`config.mk`:
```
export PLATFORM = asap7
export DESIGN_NAME = scoreboard_ctrl
export DESIGN_NICKNAME = d
export VERILOG_FILES = /design/src/rtl/scoreboard_ctrl.sv
export SDC_FILE = /design/constraint.sdc
export NUM_CORES = 1
export LEC_CHECK = 0
export BUFFER_PORTS_ARGS = -buffer_cell BUFx2_ASAP7_75t_R
export CAP_MARGIN = 20
export CORE_UTILIZATION = 55
export CORNER = WC
export DETAILED_ROUTE_END_ITERATION = 10
export PLACE_DENSITY = 0.84
export SYNTH_ARGS = -nofsm -noshare
export SYNTH_HDL_FRONTEND = slang
export SYNTH_SLANG_ARGS = --single-unit
```
`constraint.sdc`:
```
# times in ps, capacitances in fF
create_clock -name clk -period 770 [get_ports clk]
set_input_delay 77 -clock clk [delete_from_list [all_inputs] [get_ports clk]]
set_output_delay 77 -clock clk [all_outputs]
set_load 0.5 [all_outputs]
```
`src/rtl/scoreboard_ctrl.sv`:
```
// Run controller for a free-running scoreboard: clears it, unfreezes it for a
// programmed number of cycles, then captures its counters for the host.
module scoreboard_ctrl #(
  parameter int unsigned WIDTH = 32
) (
  input  logic             clk,
  input  logic             reset_n,
  input  logic             i_start,
  input  logic             i_abort,
  input  logic [WIDTH-1:0] i_length,
  input  logic             i_ack,
  input  logic [WIDTH-1:0] i_sb_event_ctr,
  input  logic [WIDTH-1:0] i_sb_data_ctr,
  output logic             o_sb_clear,
  output logic             o_sb_freeze,
  output logic             o_busy,
  output logic             o_done,
  output logic [WIDTH-1:0] o_res_events,
  output logic [WIDTH-1:0] o_res_data,
  output logic             o_pass,
  output logic             o_aborted
);

  typedef enum logic [2:0] {
    S_IDLE   = 3'd0,
    S_CLEAR  = 3'd1,
    S_RUN    = 3'd2,
    S_SETTLE = 3'd3,
    S_DONE   = 3'd4
  } state_t;

  state_t           state_q;
  state_t           state_d;
  logic [WIDTH-1:0] cnt_q;
  logic [WIDTH-1:0] cnt_d;
  logic             aborted_d;
  logic             pass_d;
  logic [WIDTH-1:0] res_events_d;
  logic [WIDTH-1:0] res_data_d;

  // Next-state and next-value logic; the counter holds the remaining RUN cycles.
  always_comb begin
    state_d      = state_q;
    cnt_d        = cnt_q;
    aborted_d    = o_aborted;
    pass_d       = o_pass;
    res_events_d = o_res_events;
    res_data_d   = o_res_data;

    case (state_q)
      S_IDLE: begin
        if (i_start) begin
          state_d   = S_CLEAR;
          cnt_d     = i_length;
          aborted_d = 1'b0;
        end
      end

      S_CLEAR: begin
        if (i_abort) begin
          state_d   = S_SETTLE;
          cnt_d     = '0;
          aborted_d = 1'b1;
        end else if (cnt_q == '0) begin
          state_d = S_SETTLE;
        end else begin
          state_d = S_RUN;
        end
      end

      // Terminal count is 1, so an all-ones length never wraps.
      S_RUN: begin
        if (i_abort) begin
          state_d   = S_SETTLE;
          cnt_d     = '0;
          aborted_d = 1'b1;
        end else if (cnt_q <= WIDTH'(1)) begin
          state_d = S_SETTLE;
          cnt_d   = '0;
        end else begin
          cnt_d = cnt_q - WIDTH'(1);
        end
      end

      S_SETTLE: begin
        state_d      = S_DONE;
        res_events_d = i_sb_event_ctr;
        res_data_d   = i_sb_data_ctr;
        pass_d       = (i_sb_event_ctr == '0) && !o_aborted;
      end

      S_DONE: begin
        if (i_ack) begin
          state_d = S_IDLE;
        end
      end

      default: begin
        state_d = S_IDLE;
      end
    endcase
  end

  always_ff @(posedge clk or negedge reset_n) begin
    if (!reset_n) begin
      state_q <= S_IDLE;
    end else begin
      state_q <= state_d;
    end
  end

  // Outputs are decoded from the next state so every strobe comes from a flop.
  always_ff @(posedge clk or negedge reset_n) begin
    if (!reset_n) begin
      cnt_q        <= '0;
      o_sb_clear   <= 1'b1;
      o_sb_freeze  <= 1'b1;
      o_busy       <= 1'b0;
      o_done       <= 1'b0;
      o_pass       <= 1'b0;
      o_aborted    <= 1'b0;
      o_res_events <= '0;
      o_res_data   <= '0;
    end else begin
      cnt_q        <= cnt_d;
      o_sb_clear   <= (state_d == S_CLEAR);
      o_sb_freeze  <= (state_d != S_RUN);
      o_busy       <= (state_d == S_CLEAR) || (state_d == S_RUN) || (state_d == S_SETTLE);
      o_done       <= (state_d == S_DONE);
      o_pass       <= pass_d;
      o_aborted    <= aborted_d;
      o_res_events <= res_events_d;
      o_res_data   <= res_data_d;
    end
  end

endmodule

```
### After elaboration in Yosys (flattened, before gate mapping)

Cells that the tools add are included.

| cells by class | value |
|---|---|
| add/subtract/negate cells | 1 |
| multipliers | 0 |
| divide/modulo/power cells | 0 |
| order comparisons | 1 |
| equality and inequality tests | 12 |
| shifts and indexed selects | 0 |
| mux-type cells | 15 |
| bitwise operators | 0 |
| reduce and logical (&&, ||, !) cells | 12 |

Operators by type and width:

| operator | count |
|---|---|
| two-way mux 32 bit | 4 |
| case mux 32 bit (3 select lines) | 1 |
| zero test 32 bit | 2 |
| less-or-equal comparator 32 x 1 -> 1 bit (second input constant) | 1 |
| subtractor 32 x 1 -> 32 bit (second input constant) | 1 |
| case mux 3 bit (5 select lines) | 1 |
| == test 3 x 2 -> 1 bit (second input constant) | 4 |
| two-way mux 3 bit | 4 |
| == test 3 x 1 -> 1 bit (second input constant) | 2 |
| == test 3 bit (second input constant) | 2 |
| AND reduction 3 bit | 2 |
| two-way mux 1 bit | 4 |
| inequality test 2 bit (second input constant) | 2 |
| zero test 3 bit | 1 |
| inequality test 3 x 2 -> 1 bit (second input constant) | 1 |
| nonzero test 3 bit | 1 |
| logical OR 1 bit | 2 |
| inequality test 2 x 1 -> 1 bit (second input constant) | 1 |
| case mux 1 bit (2 select lines) | 1 |
| nonzero test 2 bit | 1 |
| OR reduction 2 bit | 1 |
| logical AND 1 bit | 1 |
| zero test 1 bit | 1 |

| word-level totals | value |
|---|---|
| register bits after elaboration | 105 |
| latch bits | 0 |
| memory bits (writable) | 0 |
| ROM bits | 0 |
| input port bits | 101 |
| output and inout bits | 70 |
| logic and storage cells | 51 |
| memories | 0 |

### Longest topological paths before layout

Gate-level depths: netlist of run 1.

| logic depth | value |
|---|---|
| depth after elaboration | 7 |
| gate-level depth with buffers | 9 |
| depth with buffers taken out | 6 |

### Worst setup path before layout of run 1

OpenSTA, ideal clock, no wires.

| timing | value |
|---|---|
| kind | register to register |
| from | reg cnt_q[1] |
| to | reg cnt_q[21] |
| library setup time | 33.0 ps |
| arrival time | 470.4 ps |
| required time | 737.0 ps |
| setup slack | 266.7 ps |
| cell stages (with the launch flop) | 9 |
| buffers on the path | 2 |
| clock period less this slack | 503.3 ps |
| path through | DFFASRHQNx1 > AND4x2 > AND4x1 > BUFx6f > AND5x2 > AND3x4 > XNOR2x1 > AO32x1 > BUFx3 |

| between the ends | value |
|---|---|
| word-level cells in the longest chain between the ends | 4 |
| elaborated cells between the ends (all ways) | 5 |
| those cells by class | 1 x add/sub; 1 x order compare; 3 x mux |

Ends and longest elaborated chain:

| element | RTL line | text |
|---|---|---|
| start: declaration | 34 | `logic [WIDTH-1:0] cnt_q;` |
| start signal: assignment | 125 | `cnt_q <= cnt_d;` |
| subtractor 32 x 1 -> 32 bit or less-or-equal comparator 32 x 1 -> 1 bit (tied branches) | 81, 77 |  |
| two-way mux 32 bit * | 77 | `end else if (cnt_q <= WIDTH'(1)) begin` |
| two-way mux 32 bit * | 73 | `if (i_abort) begin` |
| case mux 32 bit (3 select lines) * | 50 | `case (state_q)` |

Mark *: on every way between the ends. The rest lies on a longest branch, timed or not.
A chain may end at the register's enable or synchronous reset.

### Worst setup path in the final report of run 1

| timing | value |
|---|---|
| from | reg state_q[0] |
| to | reg cnt_q[7] |

| between the ends | value |
|---|---|
| word-level cells in the longest chain between the ends | 3 |
| elaborated cells between the ends (all ways) | 8 |
| those cells by class | 4 x eq/ne; 1 x mux; 3 x reduce/logical |

Ends and longest elaborated chain:

| element | RTL line | text |
|---|---|---|
| start: declaration | 32 | `state_t state_q;` |
| start signal: assignment | 108 | `state_q <= state_d;` |
| == test 3 x 1 -> 1 bit (tied with other cells) | 50 |  |
| inequality test 2 bit (no line) or nonzero test 3 bit (tied branches) | - |  |
| AND reduction 3 bit (no line) | - |  |

Parallel ways exist; a longest one is shown, timed or not.

==> results of run 1 <==
## registers in the layout (all words and copies together), names as in the netlist
| register | count |
|---|---|
| o_done | 1 |
| o_res_data | 32 |
| cnt_q | 32 |
| o_sb_freeze | 1 |
| o_aborted | 1 |
| o_pass | 1 |
| o_busy | 1 |
| state_q | 2 |
| o_res_events | 32 |
| o_sb_clear | 1 |
## cells in the mapped netlist
cell / number
AND2x2: 68
AND3x1: 18
AND3x4: 1
AND4x1: 14
AND4x2: 4
AND5x1: 9
AND5x2: 2
AO21x1: 81
AO221x1: 5
AO222x2: 1
AO22x1: 5
AO32x1: 23
AOI21x1: 5
AOI22x1: 1
BUFx2: 30
BUFx3: 3
BUFx6f: 4
DFFASRHQNx1: 104
INVx1: 91
NAND2x1: 6
NOR2x1: 6
NOR3x1: 1
OA211x2: 2
OA21x2: 12
OAI21x1: 15
OR2x2: 5
OR3x1: 4
OR4x1: 8
OR5x1: 3
TIEHIx1: 1
XNOR2x1: 1
XNOR2x2: 6
XOR2x2: 1
## power by group
group | leakage [uW] | switching [uW] | internal [uW]
Clock | 0.0318 | 40.1 | 31.1
Combinational | 0.640 | 154 | 163
Sequential | 0.235 | 40.4 | 205
## metrics by stage
step	utilization	hold slack (ps)	std cells	power [uW]
after floorplan	-	34.2	643	498
after global placement	0.687	94.0	866	559
after detailed placement	0.687	101	866	564
after CTS	0.700	2.36	882	634
after global routing	0.701	0.919	884	659
final	0.701	5.77	884	635
## per-layer routing
metal	up-vias	wire length, um	share of wire	global-route usage
M4	107	239	0.14	0.0332
M2	3205	580	0.34	0.253
M3	580	805	0.47	0.208
M6	4	0	0	0
M7	-	0	0	0
M5	4	91	0.053	0.0415
M1	2229	-	-	-
## worst reg2reg max path: stages (launching register included)
cell and delay [ps]:
DFFASRHQNx1 138, INVx1 52, AND3x1 54, OA21x2 92, BUFx2 127, AND3x1 75
NOR2x1 17, AO21x1 34
## final timing paths
check / from / to
max: state_q[0]$_DFF_PN0_ / cnt_q[7]$_DFFE_PN0P_
min: i_length[23] / cnt_q[23]$_DFFE_PN0P_
max reg2reg: state_q[0]$_DFF_PN0_ / cnt_q[7]$_DFFE_PN0P_
min reg2reg: cnt_q[23]$_DFFE_PN0P_ / cnt_q[23]$_DFFE_PN0P_
max in group asynchronous: reset_n / o_res_events[14]$_DFFE_PN0P_
min in group asynchronous: reset_n / o_res_data[29]$_DFFE_PN0P_
## kinds of logic (layout without fill, tap and decap cells)
family,Yosys count,after routing,share of synthesized area
AOI/OAI and AO/OA,150,150,0.197
and+or+nand+nor,149,149,0.186
buffers and inverters,128,283,0.0905
DFF,104,104,0.509
xor gates and xnor gates,8,8,0.0168
other,1,104,0.000565
## cell type report
cell class | instances | area (um^2) | area share
inverters | 91 | 3.98 | 0.0414
clock inverters | 3 | 0.262 | 0.00273
clock buffers | 13 | 1.57 | 0.0164
well taps | 86 | 2.51 | 0.0261
flip-flops and latches | 104 | 39.4 | 0.410
tie cells | 104 | 4.55 | 0.0473
repair buffers | 176 | 13.0 | 0.135
multi-input cells | 307 | 31.0 | 0.322
==> metrics.md, run 1 <==
| Metric | Value |
|---|---|
| Power per cell area | `6600 nW/um^2` |
| Total Neg Setup Slack | `0 ps` |
| Largest net degree at the start of global routing | `68` |
| Worst Tran Pin Value | `266 ps` |
| Ys Warns | `1` |
| WP data required | `862 ps` |
| Syn Area/Cell | `0.143 um^2` |
| Cell Area, Synth | `77.5 um^2` |
| Commonest non-fill, non-tap cell in the layout | `BUFx2` |
| Crit path buf inv count | `2` |
| Total wire length | `1720 um` |
| Ports | `171` |
| Stages on the worst setup path | `7` |
| Clock Latency Late Sink | `97 ps` |
| Hold Path Class | `in2reg` |
| Run status | `completed` |
| Number of port buffers | `170` |
| Fillcell total | `721` |
| Net count, final | `894` |
| Max Transition Viols Final | `0` |
| GR Overflow Total | `0` |
| Die Wd | `13.9 um` |
| Flop and latch count out of synthesis | `104` |
| H-Tree Level Count | `3` |
| Worst slack, placed | `196 ps` |
| Max-cap viol count | `0` |
| Most area-consuming cells after synthesis | `DFFASRHQNx1 (51%), AO21x1 (9.1%), AND2x2 (7.7%)` |
| Leakage power | `0.907 uW` |
| Final ANT Viol Nets | `0` |
| Critical path's largest stage delay | `138 ps` |
| Total track usage | `0.108` |
| Worst-case clock buffer depth | `2` |
| Area after DPL | `94.3 um^2` |
| DRC | `0` |
| Element type at the critical path end | `flop` |
| First-pass GRT wire length | `2720 um` |
| Hold Buf Count CTS | `0` |
| Vias in the first global route | `5552` |
| Max Fanout on Critical Path | `23` |
| Die ar. | `192 um^2` |
| Worst Reg2Reg Path Length in Cells | `7` |
| Worst VDD drop | `2.46 mV` |
| Via count | `6129` |
| Initial core utilization | `0.564` |
| Worst Path Arrival | `685 ps` |
| Post-synthesis cell type count | `33` |
| Clk pin slew, worst setup/hold paths | `44 ps` |
| Final setup fails | `0` |
| Clock skew | `7.72 ps` |
| Post-DP HPWL | `1280 um` |
| Hold depth | `3` |
| R2R Setup Slk | `177 ps` |
| Fmax | `1.69 GHz` |
| Row cnt | `43` |
| Slowest CP cell | `DFFASRHQNx1` |
| GPL Wtd Cong | `0.573` |
| CP Cell Sequence | `INVx1 -> AND3x1 -> OA21x2 -> BUFx2 -> AND3x1 -> NOR2x1 -> AO21x1` |
| Postcts setup bufs | `0` |
| Family with the most delay on the worst path | `buffers and inverters` |
| Post-CTS Resized | `0` |
| Synth-to-layout area growth | `24.2%` |
| Core Region | `137 um^2` |
| Inserted Diodes | `0` |
| CTS buffer count | `9` |
| Clock Tree Root | `BUFx4` |
| Post-route cell area | `96.2 um^2` |
| Drt pass-1 iters | `3` |
| CTS sink count | `104` |
| Post-Synthesis Cells | `540` |
| Iteration-0 DRC Markers | `183` |
| Max-slew headroom | `0.169` |
| Drt via density | `6.93` |
| RSZ-0062 raised after global routing | `false` |
| WS Path Type | `reg2reg` |
| DIE HEIGHT | `13.9 um` |
| Min Clock Period, post-route | `593 ps` |
| Ratio of cells with drive above 1 in the final layout | `0.368` |
| Critical path's most frequent cell | `AND3x1` |
| Yosys top cell by area | `DFFASRHQNx1` |
| Commonest cells after routing, fill and taps aside | `BUFx2 (173), DFFASRHQNx1 (104), TIEHIx1 (104)` |
| Register area share after synthesis | `0.509` |
| Post-synth top area share | `0.509` |
| DR WL/cell | `1.94 um` |
| Final Hold Viols | `0` |
| Fin crit share | `0.770` |
| CTS tree | `built` |
| Final WS setup | `177 ps` |
| CP Launch Type | `flop` |
Power figures use the tool's default switching activity.
==> run 2: changes to the inputs <==
--- a/config.mk
+++ b/config.mk
@@ -5,12 +5,13 @@
 export SDC_FILE = /design/constraint.sdc
 export NUM_CORES = 1
 export LEC_CHECK = 0
+export ABC_AREA = 1
 export BUFFER_PORTS_ARGS = -buffer_cell BUFx2_ASAP7_75t_R
 export CAP_MARGIN = 20
 export CORE_UTILIZATION = 55
 export CORNER = WC
 export DETAILED_ROUTE_END_ITERATION = 10
-export PLACE_DENSITY = 0.84
+export PLACE_DENSITY = 0.83
 export SYNTH_ARGS = -nofsm -noshare
 export SYNTH_HDL_FRONTEND = slang
 export SYNTH_SLANG_ARGS = --single-unit
==> constraint.sdc (replaced) <==
# times in ps, capacitances in fF
create_clock -name clk -period 590 [get_ports clk]
set_input_delay 59 -clock clk [delete_from_list [all_inputs] [get_ports clk]]
set_output_delay 59 -clock clk [all_outputs]
set_load 0.5 [all_outputs]
==> run 2 against run 1 <==
Against the previous run: critical path depth fell by 1; largest cell class is now multi-input gates; critical endpoint is now o_res_data[27]$_DFFE_PN0P_; register-to-register slack lost 91 ps; synthesized cell count grew 16%; final cell count increased by 20%.
==> metrics.md, run 2 <==
| Metric | Value |
|---|---|
| Run status | `completed` |
| Area after DPL | `106 um^2 (+12%)` |
| Min Clock Period, post-route | `504 ps (-89.1 ps)` |
| Inserted Diodes | `0 (unchanged)` |
| Die ar. | `214 um^2 (+11%)` |
| WP data required | `685 ps (-178 ps)` |
| Worst Path Arrival | `598 ps (-87 ps)` |
| Slowest CP cell | `DFFASRHQNx1` |
| GR Overflow Total | `0 (unchanged)` |
| Commonest cells after routing, fill and taps aside | `BUFx2 (251), DFFASRHQNx1 (104), TIEHIx1 (104)` |
| Register area share after synthesis | `0.449 (-0.0596)` |
| M4 routed WL | `238 um (-0.42%)` |
| Synth-to-layout area growth | `29.0%` |
| Post-Synthesis Cells | `628 (+16%)` |
| Postcts setup bufs | `0 (unchanged)` |
| Final ANT Viol Nets | `0 (unchanged)` |
| Most common flop cell mapped by yosys | `DFFASRHQNx1` |
| Final Hold Viols | `0 (unchanged)` |
| CP Cell Sequence | `INVx2 -> BUFx3 -> AND3x1 -> INVx2 -> BUFx3 -> AO21x1` |
| Row cnt | `46 (+7.0%)` |
| H-Tree Level Count | `3 (unchanged)` |
| Clock Tree Root | `BUFx4` |
| Yosys top cell by area | `DFFASRHQNx1` |
| Number of port buffers | `170 (unchanged)` |
| Overall Power | `926 uW (+46%)` |
| RSZ-0062 raised after global routing | `false` |
| Element type at the critical path end | `flop` |
| CTS tree | `built` |
| DR WL/cell | `1.85 um (-4.6%)` |
| Max-cap viol count | `0 (unchanged)` |
| Total track usage | `0.111 (+0.00244)` |
| Combinational family with the most area after synthesis | `simple AND/OR/NAND/NOR gates` |
| Async SR Flop Fraction | `1.00 (unchanged)` |
| CTS buffer count | `9 (unchanged)` |
| CTS sink count | `104 (unchanged)` |
| Worst Tran Pin Value | `252 ps (-14.4 ps)` |
| Largest net degree at the start of global routing | `66 (-2.9%)` |
| Hold Buf Count CTS | `51 (+51)` |
| Commonest non-fill, non-tap cell in the layout | `BUFx2` |
| Xor/xnor share of the synthesized area | `0.0512 (+0.0344)` |
| DRC | `0 (unchanged)` |
| Syn Area/Cell | `0.140 um^2 (-2.6%)` |
| Wl on M2 | `678 um (+17%)` |
| Final setup fails | `0 (unchanged)` |
| Ratio of cells with drive above 1 in the final layout | `0.354 (-0.0149)` |
| Simple-Gate Fraction of Synth Area | `0.248 (+0.0618)` |
| Max-slew headroom | `0.214 (+0.0448)` |
| Total wire length | `1970 um (+15%)` |
| Post-CTS Resized | `0 (unchanged)` |
| Net count, final | `1069 (+20%)` |
| Clock skew | `7.98 ps (+0.260 ps)` |
| Drt pass-1 iters | `4 (+1)` |
| Fmax | `1.98 GHz (+18%)` |
| Core Region | `156 um^2 (+14%)` |
| Ys Warns | `1 (unchanged)` |
| Ports | `171 (unchanged)` |
| Power per cell area | `8180 nW/um^2 (+24%)` |
| Leakage power | `1.03 uW (+14%)` |
| Max Transition Viols Final | `0 (unchanged)` |
| Flop and latch count out of synthesis | `104 (unchanged)` |
| Iteration-0 DRC Markers | `144 (-21%)` |
| Most area-consuming cells after synthesis | `DFFASRHQNx1 (45%), AND3x1 (7.2%), AO21x1 (6.5%)` |
| Clock Latency Late Sink | `100 ps (+3 ps)` |
| Min Hold Slack | `5.56 ps (-0.214 ps)` |
| Cell Area, Synth | `87.7 um^2 (+13%)` |
| Vias in the first global route | `6288 (+13%)` |
| Post-synthesis compound-gate area fraction | `0.168 (-0.0287)` |
| GPL Wtd Cong | `0.578 (+0.91%)` |
| Post-synth top area share | `0.449 (-0.0596)` |
| Fin crit share | `0.854 (+0.0840)` |
| First-pass GRT wire length | `3020 um (+11%)` |
| Via count | `6924 (+13%)` |
| CP Launch Type | `flop` |
| Top sig layer | `M5` |
| Die Wd | `14.6 um (+5.5%)` |
| Worst VDD drop | `2.83 mV (+15%)` |
| Total Neg Setup Slack | `0 ps (unchanged)` |
| Initial core utilization | `0.561 (-0.00271)` |
| Routed wl M3 | `976 um (+21%)` |
| Post-synthesis cell type count | `28 (-15%)` |
| Max Fanout on Critical Path | `65 (+180%)` |
| Final core occ | `0.725 (+0.0236)` |
| Synth top cells by count | `DFFASRHQNx1 (104), INVx1 (104), AND3x1 (72), AO21x1 (65), NAND2x1 (38)` |
| Hold Path Class | `in2reg` |
| Clk pin slew, worst setup/hold paths | `47 ps (+4 ps)` |
| Worst-case clock buffer depth | `2 (unchanged)` |
| Post-route cell area | `113 um^2 (+18%)` |
| Post-DP HPWL | `1410 um (+10%)` |
| Adder-cell share of the synthesized area | `0 (unchanged)` |
| Drt via density | `6.50 (-6.2%)` |
| Largest regs | `cnt_q (32), o_res_data (32), o_res_events (32)` |
| WS Path Type | `reg2reg` |
| DIE HEIGHT | `14.6 um (+5.5%)` |
| Critical path's largest stage delay | `122 ps (-16 ps)` |
run 2: cell types whose count changed in the layout (fill, tap and decap cells not counted), sizes merged, moves of 14 or more:
| cell | change |
|---|---|
| XOR2 | +19 |
| AND4 | -17 |
| NAND3 | +22 |
| INV | +14 |
| AO21 | -16 |
| AO32 | -23 |
| AND3 | +53 |
| AOI21 | +23 |
| NAND2 | +38 |
| NOR2 | +32 |
| AND2 | -40 |
| BUF | +81 |
| AOI22 | +17 |
run 2: cell families after synthesis:
logic type / Yosys count
flip-flops: 104
buffers and inverters: 137
other: 1
AND/OR/NAND/NOR: 220
AO/OA/AOI/OAI: 138
XOR/XNOR: 28
run 2: worst max-delay path, delay by kind of cell (launching register included):
kind	cells	cell delay (ps)
flops	1	122
compound gates	1	54
simple gates	1	82
buf+inv	4	232
run 2: worst paths after layout:
path	end	slack, ps	depth (start not counted)	start
worst max-delay path	o_res_data[27]$_DFFE_PN0P_	86	6	state_q[0]$_DFF_PN0_
worst min-delay path	cnt_q[21]$_DFFE_PN0P_	6	4	i_length[21]
worst max register to register	o_res_data[27]$_DFFE_PN0P_	86	6	state_q[0]$_DFF_PN0_
worst min register to register	o_res_events[16]$_DFFE_PN0P_	83	1	o_res_events[16]$_DFFE_PN0P_
max in group asynchronous	cnt_q[24]$_DFFE_PN0P_	390	3	reset_n
min in group asynchronous	o_res_events[13]$_DFFE_PN0P_	14	2	reset_n
run 2: cell type report:
| cell class | instances | area (um^2) |
|---|---|---|
| Sequential cell | 104 | 39.4 |
| Clock buffer | 11 | 1.33 |
| Tie cell | 104 | 4.55 |
| Multi-Input combinational cell | 386 | 41.0 |
| Inverter | 104 | 4.58 |
| Fill cell | 832 | 43.0 |
| Clock inverter | 5 | 0.642 |
| Tap cell | 92 | 2.68 |
| Timing Repair Buffer | 259 | 19.0 |
run 2: power by group:
group / total, uW / switching (uW) / internal [uW]
combinational: 520 / 286 / 234
clock: 92.3 / 55.9 / 36.3
sequential: 313 / 48.2 / 265
total: 926 / 390 / 535
run 2: stage by stage:
step / instances / worst slack (ps)
final: 1065 / 86.1
after global routing: 1065 / 68.1
after CTS: 1041 / 83.5
after detailed placement: 974 / 90.4
after global placement: 974 / 94.0
after floorplan: 731 / 126
run 2: routing by layer:
metal / vias to the layer above / global-route usage
M6: 0 / 0
M1: 2603 / -
M4: 88 / 0.0261
M3: 486 / 0.224
M7: - / 0
M2: 3747 / 0.255
M5: 0 / 0.0370
